$ cat src/rtl/alu_pkg.sv
// Shared ALU control encodings and the ID/EX held-instruction record.
// Used by id_ex_stage and fwd_mux.
package alu_pkg;

  localparam int ID_EX_WIDTH = 32;
  localparam int ID_EX_AW    = 5;

  localparam logic [3:0] ALU_AND  = 4'b0000;
  localparam logic [3:0] ALU_OR   = 4'b0001;
  localparam logic [3:0] ALU_ADD  = 4'b0010;
  localparam logic [3:0] ALU_XOR  = 4'b0011;
  localparam logic [3:0] ALU_SUB  = 4'b0110;
  localparam logic [3:0] ALU_SLT  = 4'b0111;
  localparam logic [3:0] ALU_SLTU = 4'b1000;
  localparam logic [3:0] ALU_SLL  = 4'b1001;
  localparam logic [3:0] ALU_SRL  = 4'b1010;
  localparam logic [3:0] ALU_SRA  = 4'b1011;

  localparam logic [6:0] OPC_BRANCH = 7'b1100011;
  localparam logic [6:0] OPC_LOAD   = 7'b0000011;
  localparam logic [6:0] OPC_STORE  = 7'b0100011;
  localparam logic [6:0] OPC_OP     = 7'b0110011;
  localparam logic [6:0] OPC_OP_IMM = 7'b0010011;

  typedef struct packed {
    logic [ID_EX_AW-1:0]    rs1_addr;
    logic [ID_EX_AW-1:0]    rs2_addr;
    logic [ID_EX_AW-1:0]    rd_addr;
    logic [ID_EX_WIDTH-1:0] rs1_data;
    logic [ID_EX_WIDTH-1:0] rs2_data;
    logic [ID_EX_WIDTH-1:0] imm;
    logic                   use_imm;
    logic [3:0]             alu_op;
    logic [2:0]             funct3;
    logic [6:0]             opcode;
    logic                   reg_write;
    logic                   mem_read;
  } id_ex_t;

  // True when a writer to rd produces the value a reader of rs needs; x0 never matches.
  function automatic logic rs_match(input logic [ID_EX_AW-1:0] rs,
                                    input logic [ID_EX_AW-1:0] rd,
                                    input logic                we);
    return we && (rd != '0) && (rd == rs);
  endfunction

endpackage

$ cat src/rtl/fwd_mux.sv
// One operand's forwarding select: MEM result over WB data over the registered value.
module fwd_mux
  import alu_pkg::*;
#(
  parameter int WIDTH  = 32,
  parameter int REG_AW = 5
) (
  input  logic [REG_AW-1:0] rs_addr,
  input  logic [WIDTH-1:0]  rs_data,
  input  logic [REG_AW-1:0] mem_rd_addr,
  input  logic              mem_reg_write,
  input  logic [WIDTH-1:0]  mem_result,
  input  logic [REG_AW-1:0] wb_rd_addr,
  input  logic              wb_reg_write,
  input  logic [WIDTH-1:0]  wb_data,
  output logic [WIDTH-1:0]  fwd_data
);

  always_comb begin
    fwd_data = rs_data;
    if (rs_match(rs_addr, mem_rd_addr, mem_reg_write)) begin
      fwd_data = mem_result;
    end else if (rs_match(rs_addr, wb_rd_addr, wb_reg_write)) begin
      fwd_data = wb_data;
    end
  end

endmodule

$ cat src/rtl/id_ex_stage.sv
// ID/EX pipeline register feeding the ALU, with RAW hazard handling.
// Define ID_EX_FORWARD_EN for MEM/WB forwarding; otherwise RAW dependencies stall.
module id_ex_stage
  import alu_pkg::*;
#(
  parameter int WIDTH  = 32,
  parameter int REG_AW = 5
) (
  input  logic              clk,
  input  logic              rst_n,
  input  logic              dec_valid,
  output logic              dec_ready,
  input  logic [REG_AW-1:0] dec_rs1_addr,
  input  logic [REG_AW-1:0] dec_rs2_addr,
  input  logic [REG_AW-1:0] dec_rd_addr,
  input  logic [WIDTH-1:0]  dec_rs1_data,
  input  logic [WIDTH-1:0]  dec_rs2_data,
  input  logic [WIDTH-1:0]  dec_imm,
  input  logic              dec_use_imm,
  input  logic [3:0]        dec_alu_op,
  input  logic [2:0]        dec_funct3,
  input  logic [6:0]        dec_opcode,
  input  logic              dec_reg_write,
  input  logic              dec_mem_read,
  input  logic              ex_ready,
  input  logic              flush,
  input  logic [REG_AW-1:0] mem_rd_addr,
  input  logic              mem_reg_write,
  input  logic [WIDTH-1:0]  mem_result,
  input  logic [REG_AW-1:0] wb_rd_addr,
  input  logic              wb_reg_write,
  input  logic [WIDTH-1:0]  wb_data,
  output logic              ex_valid,
  output logic [WIDTH-1:0]  in1,
  output logic [WIDTH-1:0]  rs2_out,
  output logic [3:0]        ALUOp_control,
  output logic [2:0]        funct3,
  output logic [6:0]        opcode,
  output logic [REG_AW-1:0] ex_rd_addr,
  output logic              ex_reg_write,
  output logic              ex_mem_read,
  output logic [WIDTH-1:0]  ex_store_data
);

  id_ex_t ex_q, ex_d;
  logic   ex_valid_q, ex_valid_d;

  logic             load_use;
  logic             hazard;
  logic             accept;
  logic [WIDTH-1:0] rs1_fwd;
  logic [WIDTH-1:0] rs2_fwd;

  // A load in EX cannot supply its data until MEM, so a dependent reader waits one slot.
  assign load_use = ex_valid_q && ex_q.mem_read &&
                    (rs_match(dec_rs1_addr, ex_q.rd_addr, 1'b1) ||
                     rs_match(dec_rs2_addr, ex_q.rd_addr, 1'b1));

`ifdef ID_EX_FORWARD_EN
  assign hazard = load_use;

  fwd_mux #(.WIDTH(WIDTH), .REG_AW(REG_AW)) u_fwd_rs1 (
    .rs_addr      (ex_q.rs1_addr),
    .rs_data      (ex_q.rs1_data),
    .mem_rd_addr  (mem_rd_addr),
    .mem_reg_write(mem_reg_write),
    .mem_result   (mem_result),
    .wb_rd_addr   (wb_rd_addr),
    .wb_reg_write (wb_reg_write),
    .wb_data      (wb_data),
    .fwd_data     (rs1_fwd)
  );

  fwd_mux #(.WIDTH(WIDTH), .REG_AW(REG_AW)) u_fwd_rs2 (
    .rs_addr      (ex_q.rs2_addr),
    .rs_data      (ex_q.rs2_data),
    .mem_rd_addr  (mem_rd_addr),
    .mem_reg_write(mem_reg_write),
    .mem_result   (mem_result),
    .wb_rd_addr   (wb_rd_addr),
    .wb_reg_write (wb_reg_write),
    .wb_data      (wb_data),
    .fwd_data     (rs2_fwd)
  );
`else
  logic raw_ex;
  logic raw_mem;
  logic unused_fwd;

  // WB needs no check: the register file writes before it is read.
  assign raw_ex  = rs_match(dec_rs1_addr, ex_q.rd_addr, ex_valid_q && ex_q.reg_write) ||
                   rs_match(dec_rs2_addr, ex_q.rd_addr, ex_valid_q && ex_q.reg_write);
  assign raw_mem = rs_match(dec_rs1_addr, mem_rd_addr, mem_reg_write) ||
                   rs_match(dec_rs2_addr, mem_rd_addr, mem_reg_write);
  assign hazard  = load_use || raw_ex || raw_mem;

  assign rs1_fwd = ex_q.rs1_data;
  assign rs2_fwd = ex_q.rs2_data;

  assign unused_fwd = ^{mem_result, wb_rd_addr, wb_reg_write, wb_data,
                        ex_q.rs1_addr, ex_q.rs2_addr};
`endif

  assign dec_ready = rst_n && !flush && !hazard && (!ex_valid_q || ex_ready);
  assign accept    = dec_valid && dec_ready;

  always_comb begin
    // NOTE: defaults first so every path assigns both _d signals; without them
    // the hold case would infer latches.
    ex_d       = ex_q;
    ex_valid_d = ex_valid_q;
    if (accept) begin
      ex_d.rs1_addr  = dec_rs1_addr;
      ex_d.rs2_addr  = dec_rs2_addr;
      ex_d.rd_addr   = dec_rd_addr;
      ex_d.rs1_data  = dec_rs1_data;
      ex_d.rs2_data  = dec_rs2_data;
      ex_d.imm       = dec_imm;
      ex_d.use_imm   = dec_use_imm;
      ex_d.alu_op    = dec_alu_op;
      ex_d.funct3    = dec_funct3;
      ex_d.opcode    = dec_opcode;
      ex_d.reg_write = dec_reg_write;
      ex_d.mem_read  = dec_mem_read;
      ex_valid_d     = 1'b1;
    end else if (ex_ready || flush) begin
      ex_valid_d = 1'b0;
    end
  end

  always_ff @(posedge clk) begin
    // NOTE: non-blocking for every flop; the held fields are ordinary flops,
    // not a memory, so they reset too and every output reads 0 out of reset.
    if (!rst_n) begin
      ex_q       <= '0;
      ex_valid_q <= 1'b0;
    end else begin
      ex_q       <= ex_d;
      ex_valid_q <= ex_valid_d;
    end
  end

  assign ex_valid      = ex_valid_q;
  assign in1           = rs1_fwd;
  assign rs2_out       = ex_q.use_imm ? ex_q.imm : rs2_fwd;
  assign ex_store_data = rs2_fwd;
  assign ALUOp_control = ex_q.alu_op;
  assign funct3        = ex_q.funct3;
  assign opcode        = ex_q.opcode;
  assign ex_rd_addr    = ex_q.rd_addr;
  assign ex_reg_write  = ex_q.reg_write;
  assign ex_mem_read   = ex_q.mem_read;

endmodule

$ cat config.mk
export PLATFORM = ihp-sg13g2
export DESIGN_NAME = id_ex_stage
export DESIGN_NICKNAME = d
export VERILOG_FILES = /design/src/rtl/alu_pkg.sv /design/src/rtl/fwd_mux.sv /design/src/rtl/id_ex_stage.sv
export SDC_FILE = /design/constraint.sdc
export NUM_CORES = 1
export LEC_CHECK = 0
export BUFFER_PORTS_ARGS = -buffer_cell sg13g2_buf_4
export CORE_MARGIN = 22
export CORE_UTILIZATION = 50
export DETAILED_ROUTE_END_ITERATION = 10
export PLACE_DENSITY = 0.86
export SYNTH_ARGS = -nofsm -noshare
export SYNTH_HDL_FRONTEND = slang
export SYNTH_HIERARCHICAL = 1
export SYNTH_SLANG_ARGS = --single-unit
$ cat constraint.sdc
create_clock -name clk -period 1.65 [get_ports clk]
set_input_delay 0.0825 -clock clk [delete_from_list [all_inputs] [get_ports clk]]
set_output_delay 0.0825 -clock clk [all_outputs]
set_load 0.02 [all_outputs]
[After elaboration in Yosys (flattened, before gate mapping)]
Index checks and enable logic that the tools add are counted.
Widths: inputs -> output; s select.
Operators by class
  add/sub/neg operators: 0
  $mul: 0
  div/mod/pow operators: 0
  $lt $le $gt $ge: 0
  equality and inequality tests: 4
  shift-type cells: 0
  mux-type cells: 3
  bitwise operators: 0
  reduce and logical (&&, ||, !) cells: 28
Operator list (number)
  $mux 32: 1
  $eq 5x5->1: 4
  $logic_and 1x1->1: 15
  $reduce_bool 5->1: 2
  $logic_or 1x1->1: 7
  $logic_not 1->1: 3
  $mux 1: 2
  $reduce_bool 2->1: 1
Storage, ports and cells
  register bits: 119
  bits in latches: 0
  memory bits (writable): 0
  memory bits (read-only): 0
  output and inout port bits: 119
  logic and storage cells: 46
  memories kept: 0

[Longest topological paths before layout]
Gate-level depths: netlist of the first run.
  depth in word-level cells: 11
  mapped depth: 9
  mapped depth without buffers: 6

[Worst setup path after synthesis of the first run]
OpenSTA, ideal clock, no wires.
  path type: reg2reg
  start point: register ex_q (netlist bit ex_rd_addr[3])
  end point: register ex_q (netlist bit ex_store_data[15])
  library setup time: 0.122 ns
  arrival: 1.084 ns
  data required time: 1.528 ns
  setup slack: 0.444 ns
  stages on the path, launching flop included: 10
  buffers on the path: 3
  cell sequence: dfrbpq_1 xnor2_1 nand3_1 nor3_1 o21ai_1 nand4_1 buf_8 buf_16 buf_16 mux2_1
Between the ends
  cells in the longest elaborated chain, start to end: 10
  elaborated cells on any way between the ends: 17
Ends and longest elaborated chain
  from (decl): RTL line id_ex_stage.sv:45  | id_ex_t ex_q, ex_d;
  from (signal assigned): RTL line id_ex_stage.sv:135  | ex_q <= '0;
  from (signal assigned): RTL line id_ex_stage.sv:138  | ex_q <= ex_d;
  $eq 5x5->1 or $reduce_bool 5->1 (tied branches): RTL line alu_pkg.sv:44  | return we && (rd != '0) && (rd == rs);
  $logic_and 1x1->1: RTL line alu_pkg.sv:44
  $logic_or 1x1->1 or $logic_and 1x1->1 (tied branches): RTL line id_ex_stage.sv:56, alu_pkg.sv:44
  $logic_and 1x1->1 or $logic_or 1x1->1 (tied branches): RTL line id_ex_stage.sv:55, id_ex_stage.sv:91
  $logic_or 1x1->1 (*) (2 in a row): RTL line id_ex_stage.sv:95  | assign hazard = load_use || raw_ex || raw_mem;
  $logic_not 1->1 (*): RTL line id_ex_stage.sv:104  | assign dec_ready = rst_n && !flush && !hazard && (!ex_valid_q || ex_ready);
  $logic_and 1x1->1 (*) (2 in a row): RTL line id_ex_stage.sv:104
  $logic_and 1x1->1 (*): RTL line id_ex_stage.sv:105  | assign accept = dec_valid && dec_ready;
Mark *: on every way between the ends. The rest lies on a longest branch, timed or not.
A chain may end at the register's enable or synchronous reset.

[Final worst setup path of the first run]
  start point: register ex_q (netlist bit ex_rd_addr[2])
  end point: register ex_q[34] in the netlist's numbering
Same word-level chain as after synthesis.

==> flow_metrics.env, run 1 <==
export IMPL_status="finished with violations"
export IMPL_violations="fanout limit"
export IMPL_grt_pass1_vias=6523
export IMPL_syn_avg_cell_area_um2=18.29
export IMPL_grt_pass1_wl_um=53470
export IMPL_setup_violations=0
export IMPL_tritoncts="done"
export IMPL_placed_area_um2=16420
export IMPL_dieWidth_um=201.2
export IMPL_grt_max_degree=17
export IMPL_vias=6332
export IMPL_fillers=772
export IMPL_drtAntennaViolNets=0
export IMPL_clock_root_buffer="buf_8"
export IMPL_min_period_ps=1579
export IMPL_routabilityCongestion=0.5943
export IMPL_dieArea_um2=40500
export IMPL_synthCells=676
export IMPL_crit_path_top_delay_cell="dfrbpq_1"
export IMPL_clock_sinks=119
export IMPL_taps=0
export IMPL_drcViolationCount=0
export IMPL_wl_um=37430
export IMPL_crit_arrival_ps=1820
export IMPL_p_leak_nw=522.0
export IMPL_antenna_found_initial=0
export IMPL_hpwl_um=23270
export IMPL_critical_path_class="register to register"
export IMPL_final_period_utilization_pct=95.68
export IMPL_drive_gt1_share_pct=28.30
export IMPL_grt_usage_pct=12.27
export IMPL_syn2layout_area_growth_pct=61.37
export IMPL_fin_tns_setup_ps=0
export IMPL_reg2regPathDepth=9
export IMPL_wl_metal3_um=14360
export IMPL_worstPathMaxFanout=8
export IMPL_nets=1375
export IMPL_min_path_cells=4
export IMPL_metal4_length_um=2022
export IMPL_cp_num_buf_inv=3
export IMPL_avgViaCountPerCell=5.398
export IMPL_yosysWarnings=3
export IMPL_startpoint_type="register"
export IMPL_slowest_delay_ps=260
export IMPL_h_tree_depth=5
export IMPL_hold_ws_ps=126.1
export IMPL_die_h_um=201.2
export IMPL_drt_iter0_drc=401
export IMPL_cp_depth=9
export IMPL_netlist_area_um2=12360
export IMPL_irDropWorstVdd_mv=11.12
export IMPL_cts_buffers_inserted=49
export IMPL_layoutNonFillerInstCount=1173
export IMPL_ys_ff_latch=119
export IMPL_ctsLongestPathBuffers=3
export IMPL_drv_fanout=1
export IMPL_rows=41
export IMPL_worst_pin_slew_ps=225.4
export IMPL_rsz0062_at_grt="no"
export IMPL_synthTopCellsByArea="dfrbpq_1, mux2_1, and2_1, buf_1, mux2_2"
export IMPL_ios=328
export IMPL_hold_class="primary input to register"
export IMPL_slew_violations=0
export IMPL_portBuffers=257
export IMPL_top_layer="Metal5"
export IMPL_start_util_pct=50.82
export IMPL_max_freq_ghz=0.6334
export IMPL_clkTransAtPathRegs_ps=30
export IMPL_critPathTopFamily="simple AND/OR/NAND/NOR gates"
export IMPL_insertion_delay_ps=370
export IMPL_power_w=0.009179
export IMPL_end_kind="register"
export IMPL_cpMostUsedCell="buf_8"
export IMPL_path_cells="xnor2_1 > nand3_1 > nor3_1 > o21ai_1 > nand4_1 > buf_8 > buf_8 > buf_2 > mux2_1"
export IMPL_synth_cell_types=23
export IMPL_drtPass1Iterations=5
export IMPL_ys_seq_area_share_pct=47.15
export IMPL_synth_top_cell_by_area="dfrbpq_1"
export IMPL_dp_cells=994
export IMPL_maxCapViolations=0
export IMPL_powerDensity_nw_per_um2=460.1
export IMPL_diodes=0
export IMPL_hold_violations=0
export IMPL_finalInstanceArea_um2=19950
export IMPL_wl_metal2_um=21030
export IMPL_synth_top_cell_area_share_pct=47.15
export IMPL_max_slew_margin_pct=91.01
export IMPL_cp_required_ps=1890
export IMPL_skew_ps=12.72
export IMPL_grt_overflow=0
export IMPL_wl_per_cell_um=31.91
export IMPL_core_um2=24330
[Yosys cell counts, drive strengths merged]
library cell / instances
tiehi: 1
or4: 1
nor2b: 1
xor2: 10
nand3: 5
nor3: 4
o21ai: 3
and2: 236
and3: 1
dfrbpq: 119
nor4: 1
a21oi: 2
xnor2: 10
nand4: 1
mux2: 150
nand2b: 2
a21o: 1
inv: 1
buf: 127
[kinds of logic (layout without fill, tap and decap cells)]
group	count (synthesis)	after routing	share of synthesized area, %
simple gates	252	252	18.59
mux	150	150	22.13
buf+inv	128	507	9.231
flops	119	119	47.15
xor+xnor	20	20	2.348
compound gates	6	6	0.4843
other cells	1	119	0.05870
[report_power, final]
| group | switching [W] | internal [W] | total [W] |
|---|---|---|---|
| logic | 0.000385 | 0.000616 | 0.00100 |
| clock network | 0.00120 | 0.00289 | 0.00409 |
| registers | 0.0000490 | 0.00404 | 0.00409 |
| total | 0.00164 | 0.00754 | 0.00918 |
[cells in the final DEF, fill, tap and decap left out]
master | Yosys | final
xor2_1 | 10 | 10
xnor2_1 | 10 | 10
and2_1 | 236 | 236
and3_1 | 1 | 1
a21o_2 | 1 | 1
nor2b_1 | 1 | 1
buf_1 | 114 | 55
dlygate4sd3_1 | 0 | 120
mux2_2 | 8 | 8
buf_8 | 3 | 38
nand4_1 | 1 | 1
dfrbpq_2 | 0 | 1
buf_2 | 0 | 10
mux2_1 | 142 | 142
inv_1 | 1 | 10
dfrbpq_1 | 119 | 118
buf_4 | 7 | 258
buf_16 | 3 | 16
nand3_1 | 5 | 5
nand2b_1 | 2 | 2
a21oi_1 | 2 | 2
or4_1 | 1 | 1
o21ai_1 | 3 | 3
tiehi | 1 | 119
nor4_1 | 1 | 1
nor3_1 | 4 | 4
[through the flow]
step	util, %	worst slack (ps)
6_report	82.02	71.29
5_1_grt	82.02	6.593
4_1_cts	81.95	18.86
3_5_place_dp	67.51	40.80
3_3_place_gp	67.51	113.9
2_1_floorplan	-	444.4
[sequential cells by signal, summed over array words and instances (netlist names)]
register       flops
opcode             7
ALUOp_control      4
ex_q              33
funct3             3
ex_reg_write       1
ex_store_data     32
ex_valid           1
ex_mem_read        1
ex_rd_addr         5
in1               32
[final timing paths]
check | startpoint | end | slack, ps
worst max-delay path | ex_rd_addr[2]$_SDFFE_PN0P_ | ex_q[34]$_SDFFE_PN0P_ | 70
worst min-delay path | rst_n | in1[3]$_SDFFE_PN0P_ | 130
worst max register to register | ex_rd_addr[2]$_SDFFE_PN0P_ | ex_q[34]$_SDFFE_PN0P_ | 70
worst min register to register | ex_q[41]$_SDFFE_PN0P_ | ex_q[41]$_SDFFE_PN0P_ | 380
[tightest hold or removal path, stage by stage]
cell	delay [ps]
buf_4	90
buf_1	90
and2_1	80
mux2_1	100
[repair_timing]
item | in CTS | in global routing
setup endpoints to repair | 0 | 67
resized for setup | 0 | 5
hold endpoints to repair | 119 | 0
hold buffers | 120 | 0
setup buffers | 0 | 1
[metal layers]
metal / up-vias / GRT usage (%)
Metal3: 213 / 16.27
Metal4: 2 / 1.093
Metal2: 3024 / 33.89
Metal5: - / 0
Metal1: 3093 / -
[cell type report]
| class | instances | area (um^2) | share of cell area, % |
|---|---|---|---|
| Clock inverter | 9 | 48.99 | 0.2455 |
| Timing Repair Buffer | 448 | 6312 | 31.64 |
| Clock buffer | 49 | 1504 | 7.539 |
| Sequential cell | 119 | 5831 | 29.23 |
| Tie cell | 119 | 863.7 | 4.329 |
| Multi-Input combinational cell | 428 | 5385 | 26.99 |
| Inverter | 1 | 5.443 | 0.02728 |
Power figures use the tool's default switching activity.
==> run 2: changes to the inputs <==
--- a/config.mk
+++ b/config.mk
@@ -5,10 +5,12 @@
 export SDC_FILE = /design/constraint.sdc
 export NUM_CORES = 1
 export LEC_CHECK = 0
-export BUFFER_PORTS_ARGS = -buffer_cell sg13g2_buf_4
+export CELL_PAD_IN_SITES_DETAIL_PLACEMENT = 0
+export CELL_PAD_IN_SITES_GLOBAL_PLACEMENT = 1
 export CORE_MARGIN = 22
-export CORE_UTILIZATION = 50
+export CORE_UTILIZATION = 49
 export DETAILED_ROUTE_END_ITERATION = 10
+export DONT_BUFFER_PORTS = 1
 export PLACE_DENSITY = 0.86
 export SYNTH_ARGS = -nofsm -noshare
 export SYNTH_HDL_FRONTEND = slang
==> flow_metrics.env, run 2 (synthesis gave the netlist of run 1 again) <==
export IMPL_worst_pin_slew_ps=259.7
export IMPL_drive_gt1_share_pct=8.749
export IMPL_use_metal2_pct=24.26
export IMPL_hold_ws_ps=-53.61
export IMPL_final_util_pct=66.22
export IMPL_hpwl_um=19070
export IMPL_internal_power_w=0.007304
export IMPL_cp_required_ps=1890
export IMPL_drt_iter0_drc=316
export IMPL_clock_sinks=119
export IMPL_grtUsagemetal3_pct=13.55
export IMPL_hold_class="primary input to register"
export IMPL_vias=4920
export IMPL_pwr_share_seq_pct=47.3
export IMPL_critical_path_class="register to register"
export IMPL_rows=41
export IMPL_startpoint_type="register"
export IMPL_mostFrequentLayoutCell="and2_1"
export IMPL_reg2regPathDepth=10
export IMPL_nets=1105
export IMPL_grt_usage_pct=9.216
export IMPL_wl_um=28770
export IMPL_clkTransAtPathRegs_ps=20
export IMPL_violations="hold timing, fanout limit"
export IMPL_skew_ps=6.666
export IMPL_taps=0
export IMPL_largest_register="ex_q"
export IMPL_drv_fanout=1
export IMPL_diodes=0
export IMPL_r2r_setup_slack_ps=90
export IMPL_largest_reg_flops=33
export IMPL_pwr_share_comb_pct=6.7
export IMPL_final_cell_mix="and2_1, mux2_1, dlygate4sd3_1"
export IMPL_tritoncts="done"
export IMPL_grt_pass1_wl_um=42320
export IMPL_syn2layout_area_growth_pct=31.48
export IMPL_switchingPower_w=0.001428
export IMPL_dieWidth_um=202.8
export IMPL_min_path_cells=2
export IMPL_grt_overflow=0
export IMPL_grt_use_metal4_pct=0.3099
export IMPL_dieArea_um2=41150
export IMPL_status="finished with violations"
export IMPL_crit_arrival_ps=1800
export IMPL_hold_violations=79
export IMPL_min_from="rst_n"
export IMPL_cts_buffers_inserted=49
export IMPL_pwr_share_clk_pct=46.0
export IMPL_avgViaCountPerCell=5.449
export IMPL_routabilityCongestion=0.6024
export IMPL_insertion_delay_ps=370
export IMPL_h_tree_depth=5
export IMPL_maxCapViolations=0
export IMPL_grt_busiest_layer="Metal2"
export IMPL_reg2reg_from="ex_rd_addr[3]$_SDFFE_PN0P_"
export IMPL_start_util_pct=50.36
export IMPL_antenna_found_initial=0
export IMPL_wl_per_cell_um=31.86
export IMPL_core_um2=24550
export IMPL_max_freq_ghz=0.6423
export IMPL_portBuffers=0
export IMPL_end_kind="register"
export IMPL_drcViolationCount=0
export IMPL_drtPass1Iterations=4
export IMPL_setup_violations=0
export IMPL_worst_r2r_endpoint="in1[4]$_SDFFE_PN0P_"
export IMPL_drtAntennaViolNets=0
export IMPL_ios=328
export IMPL_swShare_pct=16.35
export IMPL_fin_tns_setup_ps=0
export IMPL_ctsLongestPathBuffers=3
export IMPL_grt_max_degree=217
export IMPL_irDropWorstVdd_mv=5.484
export IMPL_max_slew_margin_pct=89.64
export IMPL_die_h_um=202.8
export IMPL_p_leak_nw=680.2
export IMPL_min_period_ps=1557
export IMPL_powerDensity_nw_per_um2=537.2
export IMPL_final_period_utilization_pct=94.36
export IMPL_worstPathMaxFanout=8
export IMPL_slew_violations=0
export IMPL_grt_pass1_vias=5275
export IMPL_clock_root_buffer="buf_8"
export IMPL_min_to="ex_store_data[25]$_SDFFE_PN0P_"
export IMPL_fillers=1065
run 2: worst max-delay path by stage:
stage	slack [ps]	to	from	cells past startpoint
4_1_cts	7	ex_q[45]$_SDFFE_PN0P_	ex_rd_addr[1]$_SDFFE_PN0P_	7
3_5_place_dp	-50	ex_q[20]$_SDFFE_PN0P_	ex_rd_addr[3]$_SDFFE_PN0P_	8
6_report	90	in1[4]$_SDFFE_PN0P_	ex_rd_addr[3]$_SDFFE_PN0P_	10
3_3_place_gp	6	ex_q[20]$_SDFFE_PN0P_	ex_rd_addr[1]$_SDFFE_PN0P_	7
5_1_grt	-10	in1[4]$_SDFFE_PN0P_	ex_rd_addr[4]$_SDFFE_PN0P_	10
2_1_floorplan	440	ex_store_data[15]$_SDFFE_PN0P_	ex_rd_addr[3]$_SDFFE_PN0P_	9
run 2: power groups by stage:
stage,Clock (W),Sequential [W],Combinational (W)
6_report,0.00401,0.00413,0.000588
5_1_grt,0.00421,0.00414,0.000630
4_1_cts,0.00405,0.00413,0.000566
3_5_place_dp,0,0.00416,0.000356
3_3_place_gp,0,0.00416,0.000348
2_1_floorplan,0,0.00409,0.000432
run 2: final cells by class:
class	count	area (um^2)	area share, %
Sequential cell	119	5835	35.90
Tie cell	119	863.7	5.313
Multi-Input combinational cell	428	5385	33.13
Clock inverter	9	48.99	0.3014
Timing Repair Buffer	178	2613	16.07
Clock buffer	49	1504	9.253
Inverter	1	5.443	0.03349
run 2: worst max-delay path, stage by stage (launching register included):
cell	delay (ps)
dfrbpq_2	220
xnor2_1	110
nand3_1	110
nor3_1	130
o21ai_1	110
nand4_1	80
buf_4	110
buf_4	110
buf_4	120
buf_4	140
mux2_2	180
run 2: per-stage QoR:
step	setup WS, ps	instances	hold slack [ps]	power [W]	instance area, um^2
after global placement	5.502	704	200.0	0.004507	12390
after global routing	-14.86	903	20.30	0.008979	16260
after CTS	6.888	898	1.520	0.008744	16170
final	93.01	903	-53.61	0.008733	16260
after floorplan	444.4	794	192.0	0.004524	13220
after detailed placement	-45.21	704	210.1	0.004518	12390
run 2: repair_timing:
item                                   CTS  global route
setup buffers                            0             3
pin swaps                                0             2
setup endpoints to repair               27           100
hold buffers                           136             0
resized for setup                        4            12
endpoints found under the hold margin  119             0
run 2: routing by layer:
layer,share of wire (%),wire length [um]
Metal5,0,0
Metal4,2.9,840
Metal3,41,11820
Metal2,56,16110
==> run 3: changes to the inputs <==
--- a/config.mk
+++ b/config.mk
@@ -11,6 +11,8 @@
 export CORE_UTILIZATION = 49
 export DETAILED_ROUTE_END_ITERATION = 10
 export DONT_BUFFER_PORTS = 1
+export GPL_ROUTABILITY_DRIVEN = 1
+export MAX_ROUTING_LAYER = Metal4
 export PLACE_DENSITY = 0.86
 export SYNTH_ARGS = -nofsm -noshare
 export SYNTH_HDL_FRONTEND = slang
==> flow_metrics.env, run 3 (synthesis gave the netlist of run 1 again) <==
export IMPL_violations="hold timing, fanout limit"
export IMPL_preCtsSetupSlack_ps=-45.21
export IMPL_largest_reg_flops=33
export IMPL_min_period_ps=1569
export IMPL_vias=4936
export IMPL_grt_pass1_wl_um=42540
export IMPL_drv_fanout=1
export IMPL_ios=328
export IMPL_pwr_share_comb_pct=6.7
export IMPL_core_um2=24550
export IMPL_p_leak_nw=680.2
export IMPL_swShare_pct=16.24
export IMPL_worstPathMaxFanout=8
export IMPL_hpwl_um=19070
export IMPL_final_util_pct=66.22
export IMPL_clock_root_buffer="buf_8"
export IMPL_antenna_found_initial=0
export IMPL_dp_cells=704
export IMPL_nets=1105
export IMPL_multiInputGateArea_um2=5385
export IMPL_max_freq_ghz=0.6374
export IMPL_end_kind="register"
export IMPL_cp_required_ps=1890
export IMPL_irDropWorstVdd_mv=5.483
export IMPL_drtAntennaViolNets=0
export IMPL_rows=41
export IMPL_seqCellArea_um2=5835
export IMPL_die_h_um=202.8
export IMPL_hold_ws_ps=-41.38
export IMPL_wl_um=28820
export IMPL_critical_path_class="register to register"
export IMPL_power_w=0.008721
export IMPL_grt_overflow=0
export IMPL_setup_violations=0
export IMPL_powerDensity_nw_per_um2=536.5
export IMPL_cts_buffers_inserted=49
export IMPL_taps=0
export IMPL_insertion_delay_ps=360
export IMPL_layoutNonFillerInstCount=903
export IMPL_portBuffers=0
export IMPL_grt_usage_pct=12.82
export IMPL_drcViolationCount=0
export IMPL_start_util_pct=50.36
export IMPL_fin_tns_setup_ps=0
export IMPL_ctsLongestPathBuffers=3
export IMPL_skew_ps=6.249
export IMPL_slew_violations=0
export IMPL_wl_metal2_um=16160
export IMPL_worst_pin_slew_ps=263.0
export IMPL_status="finished with violations"
export IMPL_tritoncts="done"
export IMPL_mostFrequentLayoutCell="and2_1"
export IMPL_diodes=0
export IMPL_crit_arrival_ps=1810
export IMPL_dieArea_um2=41150
export IMPL_clkTransAtPathRegs_ps=20
export IMPL_h_tree_depth=5
export IMPL_avgViaCountPerCell=5.466
export IMPL_grt_pass1_vias=5314
export IMPL_grt_max_degree=217
export IMPL_drt_iter0_drc=367
export IMPL_fillers=1065
export IMPL_metal4_length_um=800
export IMPL_hold_violations=51
export IMPL_pwr_share_seq_pct=47.4
export IMPL_startpoint_type="register"
export IMPL_final_period_utilization_pct=95.08
export IMPL_setup_slack_ps=81.13
export IMPL_max_slew_margin_pct=89.51
export IMPL_switchingPower_w=0.001416
export IMPL_final_cell_mix="and2_1, mux2_1, dlygate4sd3_1"
export IMPL_wl_metal3_um=11860
export IMPL_drtPass1Iterations=4
export IMPL_largest_register="ex_q"
export IMPL_clock_sinks=119
export IMPL_internal_power_w=0.007304
export IMPL_hold_class="primary input to register"
export IMPL_wl_per_cell_um=31.91
export IMPL_maxCapViolations=0
export IMPL_routabilityCongestion=0.7562
export IMPL_pwr_share_clk_pct=45.9
export IMPL_dieWidth_um=202.8
export IMPL_drive_gt1_share_pct=8.749
export IMPL_syn2layout_area_growth_pct=31.48
-- run 3: cell counts in the layout (fill, tap and decap cells not counted) --
Identical to the previous run, type by type.
-- run 3: final timing paths --
kind | cells past startpoint | start | endpoint | slack, ps
max | 10 | ex_rd_addr[3]$_SDFFE_PN0P_ | in1[4]$_SDFFE_PN0P_ | 80
min | 2 | rst_n | ex_store_data[25]$_SDFFE_PN0P_ | -40
max reg2reg | 10 | ex_rd_addr[3]$_SDFFE_PN0P_ | in1[4]$_SDFFE_PN0P_ | 80
min reg2reg | 2 | ex_valid$_SDFFE_PN0P_ | ex_valid$_SDFFE_PN0P_ | 360
-- run 3: area by class of cell --
type | count | area share, %
repair buffers | 178 | 16.07
flip-flops and latches | 119 | 35.90
inverters | 1 | 0.03349
multi-input cells | 428 | 33.13
clock buffers | 49 | 9.253
tie cells | 119 | 5.313
clock inverters | 9 | 0.3014
-- run 3: power by group through the flow --
| stage | sequential (W) | clock (W) | combinational, W |
|---|---|---|---|
| 6_report | 0.00413 | 0.00400 | 0.000588 |
| 5_1_grt | 0.00414 | 0.00421 | 0.000630 |
| 4_1_cts | 0.00413 | 0.00405 | 0.000566 |
| 3_5_place_dp | 0.00416 | 0 | 0.000356 |
| 3_3_place_gp | 0.00416 | 0 | 0.000348 |
| 2_1_floorplan | 0.00409 | 0 | 0.000432 |
-- run 3: per-stage QoR --
stage	hold slack, ps	cell area (um^2)
2_1_floorplan	192.0	13220
3_3_place_gp	200.0	12390
3_5_place_dp	210.1	12390
4_1_cts	1.520	16170
5_1_grt	20.41	16260
6_report	-41.38	16260
-- run 3: worst max-delay path, stage by stage (launching register included) --
cell      delay (ps)
dfrbpq_2         220
xnor2_1          110
nand3_1          110
nor3_1           140
o21ai_1          120
nand4_1           80
buf_4            110
buf_4            110
buf_4            130
buf_4            140
mux2_2           180
-- run 3: per-layer routing --
layer / vias up / GRT usage [%] / share of wire (%)
Metal3: 103 / 13.54 / 41
Metal1: 2540 / - / -
Metal2: 2293 / 24.40 / 56
Metal5: - / - / 0
Metal4: 0 / 0.3099 / 2.8
-- run 3: what timing repair did --
action / 4_1_cts / 5_1_grt
setup buffers: 0 / 3
pin swaps: 0 / 2
hold buffers: 136 / 0
endpoints found under the setup margin: 27 / 100
hold endpoints to repair: 119 / 0
gates cloned: 0 / 0
resized for setup: 4 / 12
